<file path="src/rtl/time_keeper.sv">
// rtl/time_keeper.sv - time-of-day counter, button set logic and display scan phase (optional debouncer: TIME_KEEPER_DEBOUNCE_EN)
module time_keeper #(
  parameter int TICKS_PER_SEC   = 10000000,
  parameter int SCAN_DIV        = 1000,
  parameter int DEBOUNCE_CYCLES = 50000
) (
  input  logic        clock,
  input  logic        reset,
  input  logic        run,
  input  logic        show_hours,
  input  logic        btn_inc_min,
  input  logic        btn_inc_hour,
  output logic [11:0] data_show,
  output logic [2:0]  byte_status,
  output logic        tick_1hz
);

  localparam int PW = (TICKS_PER_SEC > 1) ? $clog2(TICKS_PER_SEC) : 1;
  localparam int SW = (SCAN_DIV > 1) ? $clog2(SCAN_DIV) : 1;
  localparam logic [PW-1:0] PRESC_LAST = PW'(TICKS_PER_SEC - 1);
  localparam logic [SW-1:0] SCAN_LAST  = SW'(SCAN_DIV - 1);

  logic [PW-1:0] r_presc;
  logic [5:0]    r_sec;
  logic [5:0]    r_min;
  logic [4:0]    r_hour;
  logic          r_tick;
  logic [11:0]   r_data;
  logic [SW-1:0] r_scan_presc;
  logic [2:0]    r_byte;

  logic          r_min_s1;
  logic          r_min_s2;
  logic          r_hour_s1;
  logic          r_hour_s2;
  logic          r_min_lvl_d;
  logic          r_hour_lvl_d;

  logic          w_tick;
  logic          w_min_lvl;
  logic          w_hour_lvl;
  logic          w_min_press;
  logic          w_hour_press;
  logic          w_sec_carry;
  logic          w_min_carry;
  logic [5:0]    w_sec_nxt;
  logic [5:0]    w_min_nxt;
  logic [4:0]    w_hour_nxt;
  logic [6:0]    w_min_sum;
  logic [5:0]    w_hour_sum;

  // Two-flop synchronizers bring the asynchronous buttons into the clock domain
  always_ff @(posedge clock) begin
    if (reset) begin
      r_min_s1  <= 1'b0;
      r_min_s2  <= 1'b0;
      r_hour_s1 <= 1'b0;
      r_hour_s2 <= 1'b0;
    end else begin
      r_min_s1  <= btn_inc_min;
      r_min_s2  <= r_min_s1;
      r_hour_s1 <= btn_inc_hour;
      r_hour_s2 <= r_hour_s1;
    end
  end

`ifdef TIME_KEEPER_DEBOUNCE_EN
  localparam int DW = (DEBOUNCE_CYCLES > 1) ? $clog2(DEBOUNCE_CYCLES) : 1;
  localparam logic [DW-1:0] DB_LAST = DW'(DEBOUNCE_CYCLES - 1);

  logic [DW-1:0] r_min_db_cnt;
  logic [DW-1:0] r_hour_db_cnt;
  logic          r_min_db;
  logic          r_hour_db;

  // Debounced level follows sync2 only after it has disagreed for DEBOUNCE_CYCLES cycles in a row
  always_ff @(posedge clock) begin
    if (reset) begin
      r_min_db_cnt  <= '0;
      r_hour_db_cnt <= '0;
      r_min_db      <= 1'b0;
      r_hour_db     <= 1'b0;
    end else begin
      if (r_min_s2 == r_min_db) begin
        r_min_db_cnt <= '0;
      end else if (r_min_db_cnt == DB_LAST) begin
        r_min_db     <= r_min_s2;
        r_min_db_cnt <= '0;
      end else begin
        r_min_db_cnt <= r_min_db_cnt + DW'(1);
      end
      if (r_hour_s2 == r_hour_db) begin
        r_hour_db_cnt <= '0;
      end else if (r_hour_db_cnt == DB_LAST) begin
        r_hour_db     <= r_hour_s2;
        r_hour_db_cnt <= '0;
      end else begin
        r_hour_db_cnt <= r_hour_db_cnt + DW'(1);
      end
    end
  end

  assign w_min_lvl  = r_min_db;
  assign w_hour_lvl = r_hour_db;
`else
  assign w_min_lvl  = r_min_s2;
  assign w_hour_lvl = r_hour_s2;
`endif

  // Edge registers turn each button level into a single-cycle press pulse
  always_ff @(posedge clock) begin
    if (reset) begin
      r_min_lvl_d  <= 1'b0;
      r_hour_lvl_d <= 1'b0;
    end else begin
      r_min_lvl_d  <= w_min_lvl;
      r_hour_lvl_d <= w_hour_lvl;
    end
  end

  assign w_min_press  = w_min_lvl & ~r_min_lvl_d;
  assign w_hour_press = w_hour_lvl & ~r_hour_lvl_d;

  // The tick fires on the last prescaler count, but only while time is running
  assign w_tick = run && (r_presc == PRESC_LAST);

  // Second prescaler: counts while running, holds its value while frozen
  always_ff @(posedge clock) begin
    if (reset) begin
      r_presc <= '0;
    end else if (w_tick) begin
      r_presc <= '0;
    end else if (run) begin
      r_presc <= r_presc + PW'(1);
    end
  end

  // Next-state of the time chain; tick carry and button press are summed, only the tick carries into hours
  always_comb begin
    w_sec_carry = w_tick && (r_sec == 6'd59);
    w_min_carry = w_sec_carry && (r_min == 6'd59);
    w_sec_nxt   = r_sec;
    if (w_tick) begin
      w_sec_nxt = w_sec_carry ? 6'd0 : r_sec + 6'd1;
    end
    w_min_sum  = {1'b0, r_min} + {6'd0, w_sec_carry} + {6'd0, w_min_press};
    w_min_nxt  = (w_min_sum >= 7'd60) ? 6'(w_min_sum - 7'd60) : w_min_sum[5:0];
    w_hour_sum = {1'b0, r_hour} + {5'd0, w_min_carry} + {5'd0, w_hour_press};
    w_hour_nxt = (w_hour_sum >= 6'd24) ? 5'(w_hour_sum - 6'd24) : w_hour_sum[4:0];
  end

  // Time registers and the registered tick pulse, which lines up with the new counter values
  always_ff @(posedge clock) begin
    if (reset) begin
      r_sec  <= '0;
      r_min  <= '0;
      r_hour <= '0;
      r_tick <= 1'b0;
    end else begin
      r_sec  <= w_sec_nxt;
      r_min  <= w_min_nxt;
      r_hour <= w_hour_nxt;
      r_tick <= w_tick;
    end
  end

  // Registered display field pair: hours:minutes or minutes:seconds
  always_ff @(posedge clock) begin
    if (reset) begin
      r_data <= '0;
    end else if (show_hours) begin
      r_data <= {1'b0, r_hour, r_min};
    end else begin
      r_data <= {r_min, r_sec};
    end
  end

  // Free-running scan phase: advances once per SCAN_DIV cycles regardless of run
  always_ff @(posedge clock) begin
    if (reset) begin
      r_scan_presc <= '0;
      r_byte       <= '0;
    end else if (r_scan_presc == SCAN_LAST) begin
      r_scan_presc <= '0;
      r_byte       <= r_byte + 3'd1;
    end else begin
      r_scan_presc <= r_scan_presc + SW'(1);
    end
  end

  assign data_show   = r_data;
  assign byte_status = r_byte;
  assign tick_1hz    = r_tick;

endmodule

</file>
<file path="config.mk">
export PLATFORM = asap7
export DESIGN_NAME = time_keeper
export DESIGN_NICKNAME = d
export VERILOG_FILES = /design/src/rtl/time_keeper.sv
export SDC_FILE = /design/constraint.sdc
export NUM_CORES = 1
export LEC_CHECK = 0
export ABC_CLOCK_PERIOD_IN_PS = 310
export BUFFER_PORTS_ARGS = -buffer_cell BUFx2_ASAP7_75t_R
export CAP_MARGIN = 0
export CORE_AREA = 0.5 0.5 10 10.2
export CORNER = BC
export CTS_CLUSTER_DIAMETER = 30
export DETAILED_ROUTE_END_ITERATION = 10
export DIE_AREA = 0 0 10.5 10.7
export PLACE_DENSITY = 0.75
export SLEW_MARGIN = 10
export SYNTH_ARGS = -nofsm -noshare
export SYNTH_HDL_FRONTEND = slang
export SYNTH_SLANG_ARGS = --single-unit
</file>
<file path="constraint.sdc">
# times in ps, capacitances in fF
create_clock -name clock -period 310 [get_ports clock]
set_input_delay 62 -clock clock [delete_from_list [all_inputs] [get_ports clock]]
set_output_delay 62 -clock clock [all_outputs]
set_load 2 [all_outputs]
</file>
==> results of run 1 <==
## registers in the layout (all words and copies together), names as in the netlist, 3 cells and up
name,count
r_scan_presc,10
r_sec,6
r_min,6
byte_status,3
r_hour,5
data_show,12
r_presc,24
## worst max-delay path by stage
stage,to,cells after the start
final,r_min[4]$_SDFF_PP0_,9
after global routing,r_min[5]$_SDFF_PP0_,9
after CTS,r_min[4]$_SDFF_PP0_,9
after detailed placement,r_min[4]$_SDFF_PP0_,10
after global placement,r_min[4]$_SDFF_PP0_,10
after floorplan,r_hour[4]$_SDFF_PP0_,11
## metal layers
metal	up-vias	part of all wire [%]	track usage, %
M1	1240	-	-
M2	1521	43	17.1
M3	93	49	15.0
M4	23	4.8	1.88
M5	0	2.8	3.01
M6	0	0	0
M7	-	0	0
## stage by stage
step	instance area [sq um]	instances	util, %
2_1_floorplan	46.8	352	-
5_1_grt	52.3	454	58.5
4_1_cts	52.3	454	58.5
6_report	52.3	454	58.5
3_5_place_dp	50.0	438	56.0
3_3_place_gp	50.0	438	56.0
## report_power, final
part	switching, uW	internal, uW	leakage [uW]	total [uW]
sequential	4.88	359	0.0120	364
clock	136	178	0.00200	315
combinational	15.8	13.5	0.0192	29.3
## synth_stat cells, types with 2 or more instances
| library cell | n | area (sq um) |
|---|---|---|
| OAI21x1 | 12 | 1.40 |
| AO32x1 | 2 | 0.233 |
| OA211x2 | 13 | 1.52 |
| BUFx2 | 9 | 0.656 |
| XNOR2x2 | 5 | 0.802 |
| AND2x2 | 21 | 1.84 |
| XOR2x2 | 6 | 0.962 |
| OA21x2 | 4 | 0.408 |
| OR5x1 | 6 | 0.700 |
| FAx1 | 2 | 0.408 |
| OR3x4 | 2 | 0.262 |
| OR3x1 | 28 | 2.45 |
| NAND2x1 | 33 | 2.89 |
| OR2x2 | 13 | 1.14 |
| AO21x1 | 3 | 0.262 |
| AND3x1 | 31 | 2.71 |
| NOR2x1 | 13 | 1.14 |
| AND4x1 | 5 | 0.510 |
| OR4x1 | 14 | 1.43 |
| INVx1 | 42 | 1.84 |
| AND5x1 | 2 | 0.233 |
| DFFHQNx1 | 73 | 21.3 |
| AOI21x1 | 2 | 0.233 |
## cells by family (layout without fill, tap and decap cells)
group	count (synthesis)	in the layout	share of synthesized area, %
flip-flops	73	73	45.5
buffers and inverters	53	85	5.83
adder cells (fa/ha/maj)	3	3	1.15
AO/OA/AOI/OAI	37	37	8.98
AND/OR/NAND/NOR	174	174	34.3
XOR/XNOR	12	12	4.15
## final cells by class
type,instances,area (sq um)
timing repair buffer,27,2.06
inverter,42,1.85
tap,70,2.04
fill,448,37.0
clock buffer,14,2.07
multi-input combinational,226,22.7
clock inverter,2,0.233
sequential,73,21.3
==> metrics.md, run 1 <==
| Metric | Value |
|---|---|
| Outcome | `finished clean` |
| Vias in the first global route | `2716` |
| Worst-path clk slew | `28 ps` |
| Commonest non-fill, non-tap cell in the layout | `DFFHQNx1` |
| Largest net degree at the start of global routing | `40` |
| WL/cell | `1.42 um` |
| Worst vdd ir | `4.36 mV` |
| Class of the worst hold path | `input port to flop` |
| Cell count after synthesis | `352` |
| Hold_ws | `23.7 ps` |
| CTS Buf Count | `9` |
| CP arrival | `316 ps` |
| H-tree depth | `3` |
| Die X | `10.5 um` |
| Clock tree sinks | `73` |
| Via density | `6.34` |
| Flop2flop setup slack | `34 ps` |
| Final ANT Viol Nets | `0` |
| Worst rel slew slack | `77.3%` |
| Setup TNS | `0 ps` |
| Crit path from | `r_presc[17]$_SDFFE_PP0P_` |
| Core ar. | `89.3 sq um` |
| Startpoint types | `flop` |
| Ant. Diodes | `0` |
| Post-synth top flop | `DFFHQNx1` |
| Post-CTS sizing | `0` |
| CTS Root Buffer Type | `BUFx2` |
| Max Cap Viol | `0` |
| DR DRC count | `0` |
| Worst Hold Depth | `2` |
| Worst path required time | `350 ps` |
| CP Class | `flop to flop` |
| Hold path startpoint | `btn_inc_hour` |
| Initial core utilization | `52.3%` |
| Tcrit/Tclk final | `89.2%` |
| DR pass1 iterations | `4` |
| # nets final | `387` |
| IO buf count | `21` |
| First-pass GRT wire length | `1110 um` |
| YS warnings | `1` |
| FFs w/ async S/R, synth | `0%` |
| Final setup fails | `0` |
| Die area | `112 sq um` |
| Reg2reg start | `r_presc[17]$_SDFFE_PP0P_` |
| GRT Overall Usage | `7.58%` |
| Commonest cells after routing, fill and taps aside | `73 x DFFHQNx1, 41 x INVx1, 33 x NAND2x1` |
| HPWL after DPL | `456 um` |
| Sequential element share of the synthesized area | `45.5%` |
| Clock skew | `4.09 ps` |
| Hold buffer count at CTS | `0` |
| Initial detailed-routing violation count | `44` |
| Nature of the critical path endpoint | `flop` |
| Crit-path cells | `AND4x1 -> AND5x1 -> NAND3x1 -> OR3x1 -> FAx1 -> AND3x1 -> AND2x2 -> OR2x2 -> AO32x1` |
| WL M3 | `316 um` |
| Overflow after GRT | `0` |
| Die height | `10.7 um` |
| Share of layout cells above drive strength 1 | `29.7%` |
| Place WS | `13.2 ps` |
| F_max | `3620 MHz` |
| Post-CTS setup buffers | `0` |
| Pwr Total | `708 uW` |
| Lkg Pwr | `0.0331 uW` |
| Final hold vios | `0` |
| RePlAce Congestion | `0.528` |
| Mean area per synthesized cell | `0.133 sq um` |
| Kind of cell adding the most delay to the critical path | `simple AND/OR/NAND/NOR gates` |
| Clock tree from TritonCTS | `built` |
| Layout area overhead | `11.9%` |
| Total Wirelength | `643 um` |
| Register-to-Register Path Depth | `9` |
| Clk Latency, worst-skew pair | `47 ps` |
| Crit-path max FO | `5` |
| Period minus WS final | `276 ps` |
| Row Count | `35` |
| CP max stage delay | `53 ps` |
| Mapped Area | `46.7 sq um` |
| Synth unique cells | `34` |
| Mapped Nets | `360` |
| I/O pin count | `22` |
| Final WS setup | `33.5 ps` |
| RSZ-0062 raised after global routing | `false` |
| Worst flop-to-flop path endpoint | `r_min[4]$_SDFF_PP0_` |
| Longest Clk Path Bufs | `2` |
| Number of synthesized register bits | `73` |
| Pwr/cell area | `13500 mW/mm^2` |
| Final Max Tran Viols | `0` |
| M2 wire length | `278 um` |
| Via count | `2877` |
| Worst-Margin Slew | `72.6 ps` |
| WP buf/inv | `0` |
| DR WL M4 | `31 um` |
| Crit-path slowest cell | `DFFHQNx1` |
| Hold Crit Endpoint | `r_hour_s1$_SDFF_PP0_` |
Power figures use the tool's default switching activity.
==> inputs of run 2 (changes only) <==
==> config.mk (replaced) <==
export PLATFORM = asap7
export DESIGN_NAME = time_keeper
export DESIGN_NICKNAME = d
export VERILOG_FILES = /design/src/rtl/time_keeper.sv
export SDC_FILE = /design/constraint.sdc
export NUM_CORES = 1
export LEC_CHECK = 0
export ABC_CLOCK_PERIOD_IN_PS = 340
export BUFFER_PORTS_ARGS = -buffer_cell BUFx2_ASAP7_75t_R
export CAP_MARGIN = 0
export CORE_AREA = 0.5 0.5 9.9 10.1
export CORNER = BC
export CTS_CLUSTER_DIAMETER = 30
export DETAILED_ROUTE_END_ITERATION = 10
export DIE_AREA = 0 0 10.4 10.6
export PLACE_DENSITY = 0.74
export SLEW_MARGIN = 10
export SYNTH_ARGS = -nofsm -noshare
export SYNTH_HDL_FRONTEND = slang
export SYNTH_SLANG_ARGS = --single-unit
==> constraint.sdc (replaced) <==
# times in ps, capacitances in fF
create_clock -name clock -period 340 [get_ports clock]
set_input_delay 34 -clock clock [delete_from_list [all_inputs] [get_ports clock]]
set_output_delay 34 -clock clock [all_outputs]
set_load 1 [all_outputs]
==> metrics.md, run 2 (synthesis gave the netlist of run 1 again) <==
| Metric | Value |
|---|---|
| Flop2flop setup slack | `47 ps (+13 ps)` |
| Max Cap Viol | `0 (unchanged)` |
| Clk Latency, worst-skew pair | `48 ps (about the same)` |
| Longest Clk Path Bufs | `2 (unchanged)` |
| First-pass GRT wire length | `1150 um (+3.1%)` |
| RSZ-0062 raised after global routing | `false` |
| Period minus WS final | `293 ps (+16.8 ps)` |
| Share of layout cells above drive strength 1 | `29.0% (-0.71 points)` |
| Crit-path max FO | `6 (+1)` |
| IO buf count | `21 (unchanged)` |
| CP arrival | `333 ps (+17 ps)` |
| Post-route design area | `52.1 sq um (-0.28%)` |
| Nature of the critical path endpoint | `flop` |
| Final hold vios | `0 (unchanged)` |
| Post-CTS setup buffers | `0 (unchanged)` |
| Total Wirelength | `662 um (+3.0%)` |
| Final setup fails | `0 (unchanged)` |
| Final ANT Viol Nets | `0 (unchanged)` |
| Final Max Tran Viols | `0 (unchanged)` |
| CTS Buf Count | `9 (unchanged)` |
| Outcome | `finished clean` |
| Largest net degree at the start of global routing | `40 (unchanged)` |
| Row Count | `35 (unchanged)` |
| Largest register FFs | `24 (unchanged)` |
| Layout area overhead | `11.5%` |
| WL/cell | `1.46 um (+3.2%)` |
| Clock tree from TritonCTS | `built` |
| DR pass1 iterations | `3 (-1)` |
| Overflow after GRT | `0 (unchanged)` |
| Clock skew | `3.96 ps (-0.129 ps)` |
| Vias in the first global route | `2789 (+2.7%)` |
| Post-CTS sizing | `0 (unchanged)` |
| Initial detailed-routing violation count | `69 (+57%)` |
| Die height | `10.6 um (-0.93%)` |
| Die area | `110 sq um (-1.9%)` |
| Worst rel slew slack | `77.0% (-0.37 points)` |
| Lkg Pwr | `0.0327 uW (-1.3%)` |
| Post-DP Area | `49.7 sq um (-0.58%)` |
| Worst path required time | `380 ps (+30 ps)` |
| Commonest cells after routing, fill and taps aside | `73 x DFFHQNx1, 42 x INVx1, 33 x NAND2x1, 33 x BUFx2, 31 x AND3x1` |
| CP Class | `flop to flop` |
| Largest Register | `r_presc` |
| Class of the worst hold path | `input port to flop` |
| Commonest non-fill, non-tap cell in the layout | `DFFHQNx1` |
| Startpoint types | `flop` |
| GRT Overall Usage | `7.87% (+0.29 points)` |
| I/O pin count | `22 (unchanged)` |
| Pwr/cell area | `12400 mW/mm^2 (-8.5%)` |
| HPWL after DPL | `477 um (+4.6%)` |
| F_max | `3410 MHz (-5.7%)` |
| # nets final | `386 (-0.26%)` |
| Die X | `10.4 um (-0.95%)` |
| Setup TNS | `0 ps (unchanged)` |
| Worst-path clk slew | `28 ps (about the same)` |
| RePlAce Congestion | `0.529 (+0.21%)` |
| Clock tree sinks | `73 (unchanged)` |
| Via count | `2915 (+1.3%)` |
| Core ar. | `88.3 sq um (-1.1%)` |
| DR DRC count | `0 (unchanged)` |
| CTS Root Buffer Type | `BUFx2` |
| Tcrit/Tclk final | `86.2% (-2.9 points)` |
| Via density | `6.43 (+1.5%)` |
| Worst-Margin Slew | `73.8 ps (+1.20 ps)` |
| Ant. Diodes | `0 (unchanged)` |
| Worst vdd ir | `3.97 mV (-8.8%)` |
| H-tree depth | `3 (unchanged)` |
| Initial core utilization | `52.9% (+0.60 points)` |
## run 2: cell types whose count changed in the layout (fill, tap and decap cells not counted), sizes merged
cell  before  now
BUF       41   39
INV       44   45
## run 2: final timing paths
path | startpoint | endpoint | depth (start not counted)
min reg2reg | r_hour_s1$_SDFF_PP0_ | r_hour_s2$_SDFF_PP0_ | 1
min | reset | r_min[2]$_SDFF_PP0_ | 2
max | r_presc[1]$_SDFFE_PP0P_ | r_hour[4]$_SDFF_PP0_ | 10
max reg2reg | r_presc[1]$_SDFFE_PP0P_ | r_hour[4]$_SDFF_PP0_ | 10
## run 2: cell type report
type / count / area (sq um)
multi-input combinational: 226 / 22.7
sequential: 73 / 21.3
tap: 70 / 2.04
clock inverter: 3 / 0.262
inverter: 42 / 1.84
clock buffer: 13 / 2.04
fill: 443 / 36.1
timing repair buffer: 26 / 1.94
## run 2: report_power, final
part           total, uW  switching, uW  internal [uW]
Combinational       26.5           13.9           12.6
Clock                288            125            162
Sequential           332           4.46            328
## run 2: through the flow
stage	power, uW	cells	util, %	setup WS, ps	hold WS (ps)
after floorplan	367	352	-	42.7	32.8
after global routing	661	453	59.1	38.9	3.07
after global placement	371	435	56.3	54.1	33.4
after CTS	649	453	59.1	47.6	5.70
after detailed placement	371	435	56.3	46.7	33.1
final	646	453	59.1	46.8	6.60
## run 2: worst max-delay path: stages (launching register included)
cell and delay (ps):
DFFHQNx1 47, OR2x2 22, OR3x1 33, OR4x1 33, OR3x1 30, NOR2x1 14
FAx1 25, OR3x1 33, OR2x2 24, NOR2x1 8, OA21x2 16
## run 2: metal layers
layer	wire, um	up-vias	GRT usage (%)
M1	-	1239	-
M2	275	1537	17.4
M4	39	22	2.11
M6	0	0	0
M3	327	117	15.7
M7	0	-	0
M5	20	0	3.26
## run 2: repair_timing
item                                    in CTS  in global routing
hold endpoints to repair                     2                  0
hold buffers                                 2                  0
endpoints found under the setup margin       0                  0
==> inputs of run 3 (changes only) <==
==> constraint.sdc (replaced) <==
# times in ps, capacitances in fF
create_clock -name clock -period 340 [get_ports clock]
set_input_delay 17 -clock clock [delete_from_list [all_inputs] [get_ports clock]]
set_output_delay 17 -clock clock [all_outputs]
set_load 1 [all_outputs]
==> metrics.md, run 3 (synthesis gave the netlist of run 1 again) <==
| Metric | Value |
|---|---|
| IO buf count | `21 (unchanged)` |
| Startpoint types | `flop` |
| Vias in the first global route | `2701 (-3.2%)` |
| Nature of the critical path endpoint | `flop` |
| Max Cap Viol | `0 (unchanged)` |
| Largest net degree at the start of global routing | `40 (unchanged)` |
| Via density | `6.40 (-0.58%)` |
| Final ANT Viol Nets | `0 (unchanged)` |
| Worst path required time | `380 ps (about the same)` |
| # nets final | `391 (+1.3%)` |
| Longest Clk Path Bufs | `2 (unchanged)` |
| WL/cell | `1.40 um (-4.4%)` |
| Clock skew | `4.19 ps (+0.222 ps)` |
| Largest Register | `r_presc` |
| Die height | `10.6 um (unchanged)` |
| GRT Overall Usage | `7.43% (-0.44 points)` |
| Worst-Margin Slew | `69.9 ps (-3.84 ps)` |
| Crit-path max FO | `6 (unchanged)` |
| HPWL after DPL | `450 um (-5.6%)` |
| Register-to-Register Path Depth | `10 (unchanged)` |
| Lkg Pwr | `0.0317 uW (-2.9%)` |
| Clock tree sinks | `73 (unchanged)` |
| Worst rel slew slack | `78.1% (+1.2 points)` |
| Share of layout cells above drive strength 1 | `29.9% (+0.92 points)` |
| Die X | `10.4 um (unchanged)` |
| Total Wirelength | `640 um (-3.3%)` |
| Worst-path clk slew | `28 ps (about the same)` |
| Flop2flop setup slack | `53 ps (+7 ps)` |
| Fillcell total | `471 (+6.3%)` |
| DR pass1 iterations | `3 (unchanged)` |
| Die area | `110 sq um (unchanged)` |
| Period minus WS final | `287 ps (-6.53 ps)` |
| Final hold vios | `0 (unchanged)` |
| Pwr Total | `537 uW (-17%)` |
| Tcrit/Tclk final | `84.3% (-1.9 points)` |
| Ant. Diodes | `0 (unchanged)` |
| Largest register FFs | `24 (unchanged)` |
| H-tree depth | `3 (unchanged)` |
| Initial detailed-routing violation count | `44 (-36%)` |
| Commonest non-fill, non-tap cell in the layout | `DFFHQNx1` |
| Overflow after GRT | `0 (unchanged)` |
| Outcome | `finished clean` |
| Core ar. | `88.3 sq um (unchanged)` |
| Pwr/cell area | `10400 mW/mm^2 (-16%)` |
| Final Max Tran Viols | `0 (unchanged)` |
| Commonest cells after routing, fill and taps aside | `73 x DFFHQNx1, 42 x INVx1, 38 x BUFx2` |
| Clock tree from TritonCTS | `built` |
| Final setup fails | `0 (unchanged)` |
| Worst vdd ir | `2.53 mV (-36%)` |
| Row Count | `35 (unchanged)` |
| Via count | `2930 (+0.51%)` |
| Clk Latency, worst-skew pair | `47 ps (about the same)` |
| CTS Root Buffer Type | `BUFx2` |
| CP Class | `flop to flop` |
| Worst Hold Depth | `4 (+2)` |
| Layout area overhead | `10.1%` |
| RePlAce Congestion | `0.529 (about the same)` |
| F_max | `3490 MHz (+2.3%)` |
| CP arrival | `326 ps (-7 ps)` |
| DR DRC count | `0 (unchanged)` |
| RSZ-0062 raised after global routing | `false` |
| Class of the worst hold path | `input port to flop` |
| Initial core utilization | `52.9% (unchanged)` |
| Setup TNS | `0 ps (unchanged)` |
| First-pass GRT wire length | `1080 um (-5.9%)` |
| I/O pin count | `22 (unchanged)` |
| CTS Buf Count | `9 (unchanged)` |
| Post-CTS sizing | `0 (unchanged)` |
run 3: where the power goes:
part           total, uW  leakage, uW  internal, uW  switching (uW)
logic               27.7       0.0189          13.5            14.2
clock network        177     0.000826          51.8             125
registers            332       0.0120           328            4.47
total                537       0.0317           393             143
run 3: routing by layer:
layer	global-route usage [%]	vias up	routed length (um)
M6	0	0	0
M1	-	1250	-
M2	17.0	1563	278
M3	14.4	95	312
M7	0	-	0
M5	3.00	0	18
M4	2.11	22	31
run 3: worst max-delay path, cell delays in order (launching register included):
cell and delay [ps]:
DFFHQNx1 46, OR2x2 22, OR3x1 33, OR4x1 32, OR3x1 30, NOR2x1 13
FAx1 24, OR3x1 32, OR2x2 24, NOR2x1 8, OA21x2 16
run 3: path summary, 6_finish.rpt:
path / startpoint / to
min reg2reg: r_min_s1$_SDFF_PP0_ / r_min_s2$_SDFF_PP0_
min: btn_inc_min / r_min_s1$_SDFF_PP0_
max reg2reg: r_presc[1]$_SDFFE_PP0P_ / r_hour[4]$_SDFF_PP0_
max: r_presc[1]$_SDFFE_PP0P_ / r_hour[4]$_SDFF_PP0_
run 3: area by class of cell:
type                       instances  area (sq um)  area share [%]
clock buffer                      10         0.729            1.42
clock inverter                     6         0.525            1.02
inverter                          42          1.84            3.57
multi-input combinational        226          22.7            44.2
sequential                        73          21.3            41.4
tap                               70          2.04            3.97
timing repair buffer              31          2.30            4.48
run 3: timing repair:
| action | 4_1_cts | 5_1_grt |
|---|---|---|
| hold endpoints to repair | 10 | 1 |
| setup buffers | 0 | 0 |
| hold buffers | 6 | 1 |
run 3: through the flow:
stage          util (%)  hold WS [ps]  worst slack [ps]  instance area, sq um  instances
2_1_floorplan         -          19.2              42.7                  46.7        352
3_3_place_gp       56.3          31.1              55.4                  49.7        435
3_5_place_dp       56.3          31.0              51.8                  49.7        435
4_1_cts            58.2         0.646              53.1                  51.4        457
5_1_grt            58.3         0.257              45.6                  51.5        458
6_report           58.3          2.40              53.3                  51.5        458
